<file path="config.mk">
export PLATFORM = ihp-sg13g2
export DESIGN_NAME = ms_slave_arbiter
export DESIGN_NICKNAME = d
export VERILOG_FILES = /design/src/rtl/ms_slave_arbiter.sv
export SDC_FILE = /design/constraint.sdc
export NUM_CORES = 1
export LEC_CHECK = 0
export ABC_AREA = 0
export ABC_CLOCK_PERIOD_IN_PS = 2360
export BUFFER_PORTS_ARGS = -buffer_cell sg13g2_buf_2
export CORE_MARGIN = 17
export CORE_UTILIZATION = 50
export DETAILED_ROUTE_END_ITERATION = 10
export GPL_ROUTABILITY_DRIVEN = 0
export PLACE_DENSITY = 0.83
export SYNTH_ARGS = -nofsm -noshare
export SYNTH_HDL_FRONTEND = slang
export SYNTH_SLANG_ARGS = --single-unit
export TNS_END_PERCENT = 20
</file>
<file path="constraint.sdc">
create_clock -name clk -period 2.36 [get_ports clk]
set_clock_uncertainty 0.1 [all_clocks]
set_input_delay 0.354 -clock clk [delete_from_list [all_inputs] [get_ports clk]]
set_output_delay 0.354 -clock clk [all_outputs]
set_load 0.01 [all_outputs]
</file>
<file path="src/rtl/ms_slave_arbiter.sv">
// Round-robin arbiter that shares one master-slave slave port among NUM_MASTERS requesters.
// Define MS_ARB_TIMEOUT_EN to bound the WAIT state by TIMEOUT_CYCLES and return an error response.
module ms_slave_arbiter #(
  parameter  int NUM_MASTERS    = 4,
  parameter  int DATA_W         = 32,
  parameter  int TIMEOUT_CYCLES = 255,
  localparam int GW             = $clog2(NUM_MASTERS)
) (
  input  logic                          clk,
  input  logic                          rst,
  input  logic [NUM_MASTERS-1:0]        req_valid,
  input  logic [NUM_MASTERS*DATA_W-1:0] req_data,
  output logic [NUM_MASTERS-1:0]        req_ready,
  output logic [NUM_MASTERS-1:0]        resp_valid,
  output logic [DATA_W-1:0]             resp_data,
  output logic                          resp_err,
  output logic [DATA_W-1:0]             slv_out,
  output logic                          slv_out_sync,
  input  logic [DATA_W-1:0]             slv_in,
  input  logic                          slv_in_sync,
  output logic                          busy,
  output logic [GW-1:0]                 grant_id
);

  typedef enum logic [1:0] {IDLE, ISSUE, WAIT, RETURN} state_t;

  state_t                   state, state_nxt;
  logic [GW-1:0]            last_grant, last_nxt, grant_nxt;
  logic [GW-1:0]            pick_idx, cand;
  logic                     pick_found;
  logic [NUM_MASTERS-1:0]   req_ready_nxt, resp_valid_nxt;
  logic [DATA_W-1:0]        slv_out_nxt, resp_data_nxt;
  logic                     sync_nxt, err_nxt;

`ifdef MS_ARB_TIMEOUT_EN
  localparam int CNT_W = ($clog2(TIMEOUT_CYCLES + 1) > 8) ? $clog2(TIMEOUT_CYCLES + 1) : 8;
  logic [CNT_W-1:0] tmo_cnt, tmo_cnt_nxt;
`else
  localparam int unused_timeout = TIMEOUT_CYCLES;
`endif

  // Scan upward from last_grant+1 with wrap-around; the first pending request wins.
  always_comb begin
    pick_found = 1'b0;
    pick_idx   = '0;
    cand       = '0;
    for (int k = 1; k <= NUM_MASTERS; k++) begin
      cand = GW'((int'(last_grant) + k) % NUM_MASTERS);
      if (!pick_found && req_valid[cand]) begin
        pick_found = 1'b1;
        pick_idx   = cand;
      end
    end
  end

  always_comb begin
    state_nxt      = state;
    grant_nxt      = grant_id;
    last_nxt       = last_grant;
    slv_out_nxt    = slv_out;
    resp_data_nxt  = resp_data;
    req_ready_nxt  = '0;
    resp_valid_nxt = '0;
    sync_nxt       = 1'b0;
    err_nxt        = 1'b0;
`ifdef MS_ARB_TIMEOUT_EN
    tmo_cnt_nxt    = (state == WAIT) ? tmo_cnt + 1'b1 : '0;
`endif
    case (state)
      IDLE: begin
        if (pick_found) begin
          state_nxt               = ISSUE;
          grant_nxt               = pick_idx;
          slv_out_nxt             = req_data[pick_idx*DATA_W +: DATA_W];
          req_ready_nxt[pick_idx] = 1'b1;
          sync_nxt                = 1'b1;
        end
      end
      ISSUE: state_nxt = WAIT;
      WAIT: begin
        // A response arriving on the timeout cycle takes priority over the error.
        if (slv_in_sync) begin
          state_nxt                = RETURN;
          resp_data_nxt            = slv_in;
          resp_valid_nxt[grant_id] = 1'b1;
        end
`ifdef MS_ARB_TIMEOUT_EN
        else if (tmo_cnt == CNT_W'(TIMEOUT_CYCLES)) begin
          state_nxt                = RETURN;
          resp_data_nxt            = '0;
          resp_valid_nxt[grant_id] = 1'b1;
          err_nxt                  = 1'b1;
        end
`endif
      end
      RETURN: begin
        last_nxt  = grant_id;
        state_nxt = IDLE;
      end
      default: state_nxt = IDLE;
    endcase
  end

  always_ff @(posedge clk or posedge rst) begin
    if (rst) begin
      state        <= IDLE;
      last_grant   <= GW'(NUM_MASTERS - 1);
      grant_id     <= '0;
      req_ready    <= '0;
      resp_valid   <= '0;
      resp_data    <= '0;
      resp_err     <= 1'b0;
      slv_out      <= '0;
      slv_out_sync <= 1'b0;
      busy         <= 1'b0;
`ifdef MS_ARB_TIMEOUT_EN
      tmo_cnt      <= '0;
`endif
    end else begin
      state        <= state_nxt;
      last_grant   <= last_nxt;
      grant_id     <= grant_nxt;
      req_ready    <= req_ready_nxt;
      resp_valid   <= resp_valid_nxt;
      resp_data    <= resp_data_nxt;
      resp_err     <= err_nxt;
      slv_out      <= slv_out_nxt;
      slv_out_sync <= sync_nxt;
      busy         <= (state_nxt != IDLE);
`ifdef MS_ARB_TIMEOUT_EN
      tmo_cnt      <= tmo_cnt_nxt;
`endif
    end
  end

endmodule
</file>
<file path="ihp-sg13g2_excerpts/config.mk">
# Some lines of ihp-sg13g2/config.mk
# A value set with ?= is a default, which the design's own settings replace.
export DONT_USE_CELLS += \
sg13g2_lgcp_1 \
sg13g2_sighold \
sg13g2_slgcp_1 \
sg13g2_dfrbp_2
export CORE_MARGIN ?= 17.5
export PLACE_DENSITY ?= 0.65
export MIN_ROUTING_LAYER    ?= Metal2
export MAX_ROUTING_LAYER    ?= Metal5
</file>
<file path="ihp-sg13g2_excerpts/tech.lef">
# Some lines of ihp-sg13g2/lef/sg13g2_tech.lef
LAYER Metal1
  TYPE ROUTING ;
  DIRECTION HORIZONTAL ;
  PITCH 0.42 ;
  WIDTH 0.16 ;
END Metal1
LAYER Metal2
  TYPE ROUTING ;
  DIRECTION VERTICAL ;
  PITCH 0.48 ;
  WIDTH 0.20 ;
END Metal2
LAYER Metal3
  TYPE ROUTING ;
  DIRECTION HORIZONTAL ;
  PITCH 0.42 ;
  WIDTH 0.20 ;
END Metal3
LAYER Metal4
  TYPE ROUTING ;
  DIRECTION VERTICAL ;
  PITCH 0.48 ;
  WIDTH 0.20 ;
END Metal4
LAYER Metal5
  TYPE ROUTING ;
  DIRECTION HORIZONTAL ;
  PITCH 0.42 ;
  WIDTH 0.20 ;
END Metal5
# Some lines of ihp-sg13g2/lef/sg13g2_stdcell.lef
SITE CoreSite
  CLASS CORE ;
  SIZE 0.48 BY 3.78 ;
END CoreSite
</file>
<file path="ihp-sg13g2_excerpts/setRC.tcl">
# Some lines of ihp-sg13g2/setRC.tcl
# Resistance in kohm and capacitance in pF, per um of wire. Final timing uses extracted values instead.
set_layer_rc -layer Metal2 -resistance 2.53519E-03 -capacitance 1.69121E-04
set_layer_rc -layer Metal3 -resistance 1.54329E-03 -capacitance 1.82832E-04
set_layer_rc -layer Metal4 -resistance 6.31424E-04 -capacitance 1.66454E-04
set_layer_rc -layer Metal5 -resistance 6.84051E-04 -capacitance 8.57431E-05
set_wire_rc -signal -resistance 2.07259E-03 -capacitance 1.73072E-04
set_wire_rc -clock -resistance 2.48603E-03 -capacitance 1.44812E-04
</file>
<file path="ihp-sg13g2_excerpts/cells.lib">
/* An excerpt, not the whole library; the values are those that the flow read. Cells: for some kinds
   of gate, the type with the most total area after synthesis. It also covers part of the worst
   setup path after synthesis. Some of that path's arcs have their delay table, with only the index
   points near the path's slews and loads. Of an arc's conditions, only those that set its delay on
   the path are kept. The other tables are samples, cut to their first index points. Everything else
   is left out. */
/* ihp-sg13g2/lib/sg13g2_stdcell_typ_1p20V_25C.lib */
library (sg13g2_stdcell_typ_1p20V_25C) {
  delay_model : table_lookup;
  capacitive_load_unit (1,pf);
  leakage_power_unit : "1pW";
  time_unit : "1ns";
  voltage_unit : "1V";
  nom_temperature : 25;
  nom_voltage : 1.2;
  operating_conditions (sg13g2_stdcell_typ_1p20V_25C) {
    process : 1;
    temperature : 25;
    voltage : 1.2;
  }
  lu_table_template (TIMING_DELAY_7x7ds1) {
    variable_1 : input_net_transition;
    variable_2 : total_output_net_capacitance;
  }
  power_lut_template (passive_POWER_7x1ds1) {
    variable_1 : input_transition_time;
  }
  cell (sg13g2_a21oi_1) {
    area : 9.072;
    cell_leakage_power : 114.477;
    pin (Y) {
      direction : "output";
      function : "!((A1*A2)+B1)";
      timing () {
        related_pin : "B1";
        timing_sense : negative_unate;
        timing_type : combinational;
        when : "(A1 * !A2)";
        cell_fall (TIMING_DELAY_7x7ds1) {
          index_1 ("0.0186, 0.0966, 0.174");
          index_2 ("0.001, 0.0234");
          values ( \
            "0.0222611, 0.0743531", \
            "0.0440485, 0.120523", \
            "0.0556424, 0.155019" \
          );
        }
      }
    }
    pin (A1) {
      direction : "input";
      capacitance : 0.00301392;
      rise_capacitance : 0.00298592;
      fall_capacitance : 0.00304192;
    }
    pin (A2) {
      direction : "input";
      capacitance : 0.00304949;
      rise_capacitance : 0.00309582;
      fall_capacitance : 0.00300316;
    }
    pin (B1) {
      direction : "input";
      capacitance : 0.00287829;
      rise_capacitance : 0.0029488;
      fall_capacitance : 0.00280779;
    }
  }
  cell (sg13g2_buf_4) {
    area : 14.5152;
    pin (X) {
      direction : "output";
      function : "A";
      timing () {
        related_pin : "A";
        timing_sense : positive_unate;
        timing_type : combinational;
        cell_fall (TIMING_DELAY_7x7ds1) {
          index_1 ("0.0186, 0.0966, 0.174");
          index_2 ("0.001, 0.0936, 0.156");
          values ( \
            "0.0624446, 0.126646, 0.162059", \
            "0.0998451, 0.165055, 0.200625", \
            "0.124525, 0.191821, 0.227359" \
          );
        }
      }
    }
    pin (A) {
      direction : "input";
      capacitance : 0.00370215;
      rise_capacitance : 0.0038592;
      fall_capacitance : 0.00354511;
    }
  }
  cell (sg13g2_dfrbpq_1) {
    area : 48.9888;
    cell_leakage_power : 510.516;
    pin (Q) {
      direction : "output";
      function : "IQ";
    }
    pin (CLK) {
      direction : "input";
      capacitance : 0.00276968;
      rise_capacitance : 0.00296935;
      fall_capacitance : 0.00253673;
      internal_power () {
        rise_power (passive_POWER_7x1ds1) {
          index_1 ("0.0186, 0.0966");
          values ( \
            "0.0110468, 0.0106605" \
          );
        }
      }
    }
    pin (D) {
      direction : "input";
      capacitance : 0.00141962;
      rise_capacitance : 0.00140953;
      fall_capacitance : 0.00142972;
    }
    pin (RESET_B) {
      direction : "input";
      capacitance : 0.00508666;
      rise_capacitance : 0.00509659;
      fall_capacitance : 0.00507838;
    }
    ff (IQ,IQN) {
      clear : "RESET_B'";
      clocked_on : "CLK";
      next_state : "D";
    }
  }
  cell (sg13g2_mux2_1) {
    area : 18.144;
    cell_leakage_power : 246.339;
    pin (X) {
      direction : "output";
      function : "(!S*A0)+(S*A1)";
    }
    pin (A0) {
      direction : "input";
      capacitance : 0.00278055;
      rise_capacitance : 0.00282301;
      fall_capacitance : 0.00273808;
    }
    pin (A1) {
      direction : "input";
      capacitance : 0.00288461;
      rise_capacitance : 0.0029269;
      fall_capacitance : 0.00284232;
    }
    pin (S) {
      direction : "input";
      capacitance : 0.00505031;
      rise_capacitance : 0.00509659;
      fall_capacitance : 0.00500403;
    }
  }
  cell (sg13g2_nor2b_1) {
    area : 9.072;
    pin (Y) {
      direction : "output";
      function : "!(A+!B_N)";
      timing () {
        related_pin : "A";
        timing_sense : negative_unate;
        timing_type : combinational;
        cell_rise (TIMING_DELAY_7x7ds1) {
          index_1 ("0.0186, 0.0966, 0.174");
          index_2 ("0.001, 0.0234");
          values ( \
            "0.035322, 0.168088", \
            "0.0582541, 0.20336", \
            "0.0706163, 0.236802" \
          );
        }
      }
    }
    pin (A) {
      direction : "input";
      capacitance : 0.00292348;
      rise_capacitance : 0.00299738;
      fall_capacitance : 0.00284958;
    }
    pin (B_N) {
      direction : "input";
      capacitance : 0.00226593;
      rise_capacitance : 0.00229613;
      fall_capacitance : 0.00223574;
    }
  }
  cell (sg13g2_o21ai_1) {
    area : 9.072;
    pin (Y) {
      direction : "output";
      function : "!((A1+A2)*B1)";
      timing () {
        related_pin : "A2";
        timing_sense : negative_unate;
        timing_type : combinational;
        cell_rise (TIMING_DELAY_7x7ds1) {
          index_1 ("0.0186, 0.0966");
          index_2 ("0.001, 0.0234");
          values ( \
            "0.0584838, 0.216364", \
            "0.0878974, 0.251992" \
          );
        }
      }
    }
    pin (A1) {
      direction : "input";
      capacitance : 0.00337155;
      rise_capacitance : 0.00346418;
      fall_capacitance : 0.00327892;
    }
    pin (A2) {
      direction : "input";
      capacitance : 0.0033406;
      rise_capacitance : 0.00352754;
      fall_capacitance : 0.00315366;
    }
    pin (B1) {
      direction : "input";
      capacitance : 0.00320963;
      rise_capacitance : 0.00329962;
      fall_capacitance : 0.00311964;
    }
  }
}
</file>
# After elaboration in Yosys (flattened, before gate mapping)
# Index checks and enable logic that the tools add are counted.
# word_totals
output_inout_bits	77
regBits	80
wordCells	66
# classes
reduce_logical	12
shifts	1
mux	29
addsub	4
eq_ne	3
magnitude_cmp	8
# op_table
operator	count
$shiftx A128 B8 Y32	1
$lt A2 B3 Y1 const B	6
$mux W4	4
$mux W1	12
$mux W2	6
$bmux W1 S2	4
$pmux W2 S4	1
$logic_and A1 B1 Y1	5
$add A2 B1 Y2 const B	2
$add A2 B2 Y2 const B	2
$demux W1 S2	2
$eq A2 B2 Y1 const B	2
$ge A2 B1 Y1 const B	2
$reduce_and A2 Y1	2
$logic_not A1 Y1	3
$eq A2 B1 Y1 const B	1
$logic_not A2 Y1	1
$reduce_bool A2 Y1	1

# Logic depth before layout (Yosys ltp)
# depth
word_depth	19
mapped_depth	9

# Worst setup path after synthesis
# OpenSTA, ideal clock, no wires.
# synth_timing
path_kind	in2reg
from	input port req_valid[0]
to	register slv_out[27]
path_stages	8
required_time_ns	2.141
path_slack_ns	1.013
setup_ns	0.119
t_arrival_ns	1.128
path_cell_list	buf_4 nor2b_1 a21oi_1 o21ai_1 buf_4 buf_16 mux2_1 a21o_1
# synth_via
elab_chain_cells	13
# synth_rtl
item	line	text
from (decl)	11	input logic [NUM_MASTERS-1:0] req_valid,
$bmux W1 S2	49	if (!pick_found && req_valid[cand]) begin
$mux W1 (implied by the code)	49	
$mux W1	49	
$logic_not A1 Y1	49	
$logic_and A1 B1 Y1	49	
$mux W1	49	
$logic_not A1 Y1	49	
$logic_and A1 B1 Y1	49	
$mux W1	49	
$logic_not A1 Y1	49	
$logic_and A1 B1 Y1	49	
$mux W2 / $mux W1 (equally long branches)	49	
$shiftx A128 B8 Y32 / $reduce_and A2 Y1 (equally long branches)	-	
to (signal assigned)	127	slv_out <= slv_out_nxt;
to (decl)	17	output logic [DATA_W-1:0] slv_out,
# Several ways; a longest one is shown, not always the timed one. The select of a mux whose other input is x is not followed.
# A chain may end at the register's enable or synchronous reset.

# Worst setup path in the final report
# layout_timing
from	register last_grant[0]
to	register slv_out[8]
# layout_via
elab_chain_cells	14
# layout_rtl
item	line	text
from (decl)	28	logic [GW-1:0] last_grant, last_nxt, grant_nxt;
from (signal assigned)	107	last_grant <= GW'(NUM_MASTERS - 1);
from (signal assigned)	121	last_grant <= last_nxt;
$add A2 B1 Y2	48	cand = GW'((int'(last_grant) + k) % NUM_MASTERS);
$bmux W1 S2	49	
$mux W1 (implied by the code)	49	
$mux W1	49	
$logic_not A1 Y1	49	
$logic_and A1 B1 Y1	49	
$mux W1	49	
$logic_not A1 Y1	49	
$logic_and A1 B1 Y1	49	
$mux W1	49	
$logic_not A1 Y1	49	
$logic_and A1 B1 Y1	49	
$mux W2 / $mux W1 (equally long branches)	49	
$shiftx A128 B8 Y32 / $reduce_and A2 Y1 (equally long branches)	-	
# Several ways; a longest one is shown, not always the timed one. The select of a mux whose other input is x is not followed.

# The excerpt's cells in the synthesized netlist
# synth_cells_by_type
cell_type	count	area_um2
dfrbpq_1	80	3919.1
mux2_1	65	1179.4
a21oi_1	78	707.6
o21ai_1	31	281.2
buf_4	8	116.1
nor2b_1	6	54.4
other types (26)	241	2563.7
total	509	8821.6

# Slew, load and delay along the worst setup path after synthesis
# OpenSTA, ideal clock, no wires.
# synth_launch
path_kind	in2reg
input_arrival_ns	0.3540
# synth_path_arcs
cell_type	arc	edge_in_out	input_transition_ns	load_pF	arc_delay_ns
buf_4	A -> X	fall -> fall	0.0000	0.0264	0.0711
nor2b_1	A -> Y	fall -> rise	0.0343	0.0061	0.0707
a21oi_1	B1 -> Y	rise -> fall	0.0713	0.0032	0.0436
o21ai_1	A2 -> Y	fall -> rise	0.0409	0.0039	0.0873
buf_4	A -> X	rise -> rise	0.0777	0.0673	0.1572
buf_16	A -> X	rise -> rise	0.0830	0.0510	0.0971
mux2_1	S -> X	rise -> fall	0.0294	0.0027	0.1483
a21o_1	A1 -> X	fall -> fall	0.0340	0.0014	0.0992
# synth_capture
t_arrival_ns	1.1285
required_time_ns	2.1410
path_slack_ns	1.0126

==> run_results.csv <==
group,metric,value,unit
die,tap_cells,0,
clocking,clock_latency,0.33,ns
power,switching_share,29.4,%
sta,worst_slack,0.630,ns
placement,dp_slack,0.539,ns
global_route,overflow,0,
worst_setup_path,endpoint_kind,"register",
route,via_per_inst,6.04,
route,first_iter_violations,271,
clocking,cts_resized,0,
placement,io_buffers,242,
worst_setup_path,start_kind,"register",
route,post-route-drc-count,0,
global_route,grt.total_usage,11.1,%
worst_setup_path,worstPathArrival,1.84,ns
final_layout,mostFrequentLayoutCells,"243 x buf_2, 80 x dfrbpq_1, 78 x a21oi_1",
sta,fmaxAchievable,578,MHz
final_layout,layout_commonest_cell,"buf_2",
die,die-area,27800,um2
global_route,grt_pass1_wl,35000,um
worst_setup_path,required,2.47,ns
route,vias,4770,
die,die_h,167,um
route,wl_metal2,13000,um
power,comb_power_share,39.5,%
clocking,cts.sinks,80,
final_layout,drive_gt1_share,34.9,%
global_route,antenna_found_initial,0,
global_route,metal3_usage,16.3,%
final_layout,area_growth,26.6,%
run_status,status,"finished, violations left",
clocking,cts_setup_buffers,0,
route,wirelength,23600,um
sta,fin_crit_sh,73.3,%
power,power_density,556,nW/um2
worst_setup_path,reg2regPathDepth,9,
clocking,clk_pin_slew_worst_paths,0.04,ns
route,drt-wirelength-per-cell,29.8,um
hold_path,min_path_type,"input pin to register",
power,p_int,4390,uW
logic_synthesis,yosys_warnings,1,
route,dr_wl_metal4,963,um
sta,final-hold-violation-count,0,
clocking,clock_tree.root_cell,"buf_4",
power,p_seq_share,46.4,%
final_layout,nets,959,
logic_synthesis,yosysTopAreaCell,"dfrbpq_1",
die,pin_count,244,
worst_setup_path,criticalPathCategory,"register to register",
sta,worst-slew-pin-transition,0.437,ns
power,clock_power_share,14.0,%
die,fp.dieW,167,um
route,dr.pass1.iters,4,
clocking,htreeDepth,4,
global_route,grt_use_metal4,0.179,%
sta,finalCriticalPeriod,1.73,ns
sta,drv_fanout,1,
clocking,tritoncts,"done",
power,p_sw,1820,uW
power,power.leakage,0.447,uW
placement,dp_hpwl,19500,um
logic_synthesis,synth_cells,509,
final_layout,diodes,0,
sta,setup_violations,0,
global_route,grt_pass1_vias,4935,
power,ir_drop,4.16,mV
route,wl_metal3,9630,um
global_route,grt-busiest-layer,"Metal2",
sta,slew_violations,0,
worst_setup_path,cp_max_fo,8,
logic_synthesis,ys_ff_latch,80,
sta,slew_headroom,82.6,%
route,ant_nets,0,
clocking,clock_path_buffers,2,
die,core,17000,um2
logic_synthesis,yosys-top-cells-area,"dfrbpq_1 44%, mux2_1 13%, a21oi_1 8.0%",
logic_synthesis,synth_cell_types,32,
sta,timing.setup.tns,0,ns
sta,rsz0062_at_grt,"no",
hold_path,worstHoldPathCells,2,
logic_synthesis,yosysTopAreaCellShare,44.4,%
run_status,violations,"fanout limit",
clocking,hold_buffers,0,
logic_synthesis,syn-num-nets,676,
logic_synthesis,syn_area,8820,um2
run,maxCapViolations,0,
final_layout,fillers,856,
die,rows,34,
global_route,grt_max_degree,17,
logic_synthesis,ys_seq_area_share,44.4,%
logic_synthesis,synth_area_per_cell,17.3,um2
clocking,numCtsBuffers,17,
global_route,grtUsagemetal2,29.7,%
die,start_util,51.8,%
-- final timing paths --
kind | startpoint | to | slack (ns)
setup / recovery | last_grant[0] | slv_out[8] | 0.63
min in group asynchronous | rst | resp_data[27] | 0.26
hold / removal | slv_in[27] | resp_data[27] | 0.11
max in group asynchronous | rst | req_ready[1] | 1.33
hold reg to reg | last_grant[1] | last_grant[1] | 0.19
setup reg to reg | last_grant[0] | slv_out[8] | 0.63
-- critical path: stages, from the launching register on --
cell      delay [ns]
dfrbpq_1        0.23
buf_1           0.16
or2_1           0.13
o21ai_1         0.06
a221oi_1        0.19
buf_1           0.20
buf_2           0.15
buf_1           0.18
nor2_1          0.08
a21o_1          0.12
-- synthesized netlist by cell type, drive strengths merged --
library cell and count:
or2 3, nor2 57, buf 46, a221oi 13, tielo 1, mux2 65, a21o 32, and3 1
a21oi 79, nor2b 15, nor3 6, and2 23, a22oi 1, o21ai 31, and4 1, dfrbpq 80
nand2b 16, nand3b 1, inv 7, nor4 1, xor2 1, nand2 29
-- metrics by stage --
step / util (%) / cell area, um2 / hold slack (ns) / std cells / power [uW]
6_report: 65.6 / 11200 / 0.115 / 790 / 6210
5_1_grt: 65.6 / 11200 / 0.0794 / 790 / 6540
4_1_cts: 65.6 / 11200 / 0.100 / 790 / 6230
3_5_place_dp: 63.3 / 10800 / 0.180 / 773 / 5340
3_3_place_gp: 63.3 / 10800 / 0.176 / 773 / 5260
2_1_floorplan: - / 8820 / 0.181 / 509 / 4640
-- metal layers --
metal | vias up | part of all wire (%)
Metal4 | 0 | 4.1
Metal3 | 164 | 41
Metal5 | - | 0
Metal2 | 2223 | 55
Metal1 | 2383 | -
-- registers in the layout, summed over array words and instances, names as in the netlist --
signal	flops
busy	1
grant_id	2
resp_data	32
last_grant	2
state	2
slv_out	32
resp_valid	4
req_ready	4
slv_out_sync	1
-- cells by family after synthesis --
logic type / synth area share, %
muxes: 13.4
DFF: 44.4
and+or+nand+nor: 14.7
AOI/OAI and AO/OA: 18.2
buffers and inverters: 9.01
other: 0.0823
xor gates and xnor gates: 0.165
-- cell type report --
type | instances | area [um2] | area share [%]
clock buffer | 17 | 392 | 3.51
inverter | 7 | 52.6 | 0.471
multi-input combinational | 375 | 4100 | 36.7
sequential | 80 | 3920 | 35.1
tie | 1 | 7.26 | 0.0650
timing repair buffer | 310 | 2700 | 24.2
-- power groups by stage --
stage	sequential, uW	combinational, uW	clock [uW]
2_1_floorplan	2980	1660	0
3_3_place_gp	2880	2380	0
3_5_place_dp	2900	2450	0
4_1_cts	2890	2450	889
5_1_grt	2930	2670	935
6_report	2880	2460	872
(Power assumes the default switching activity.)
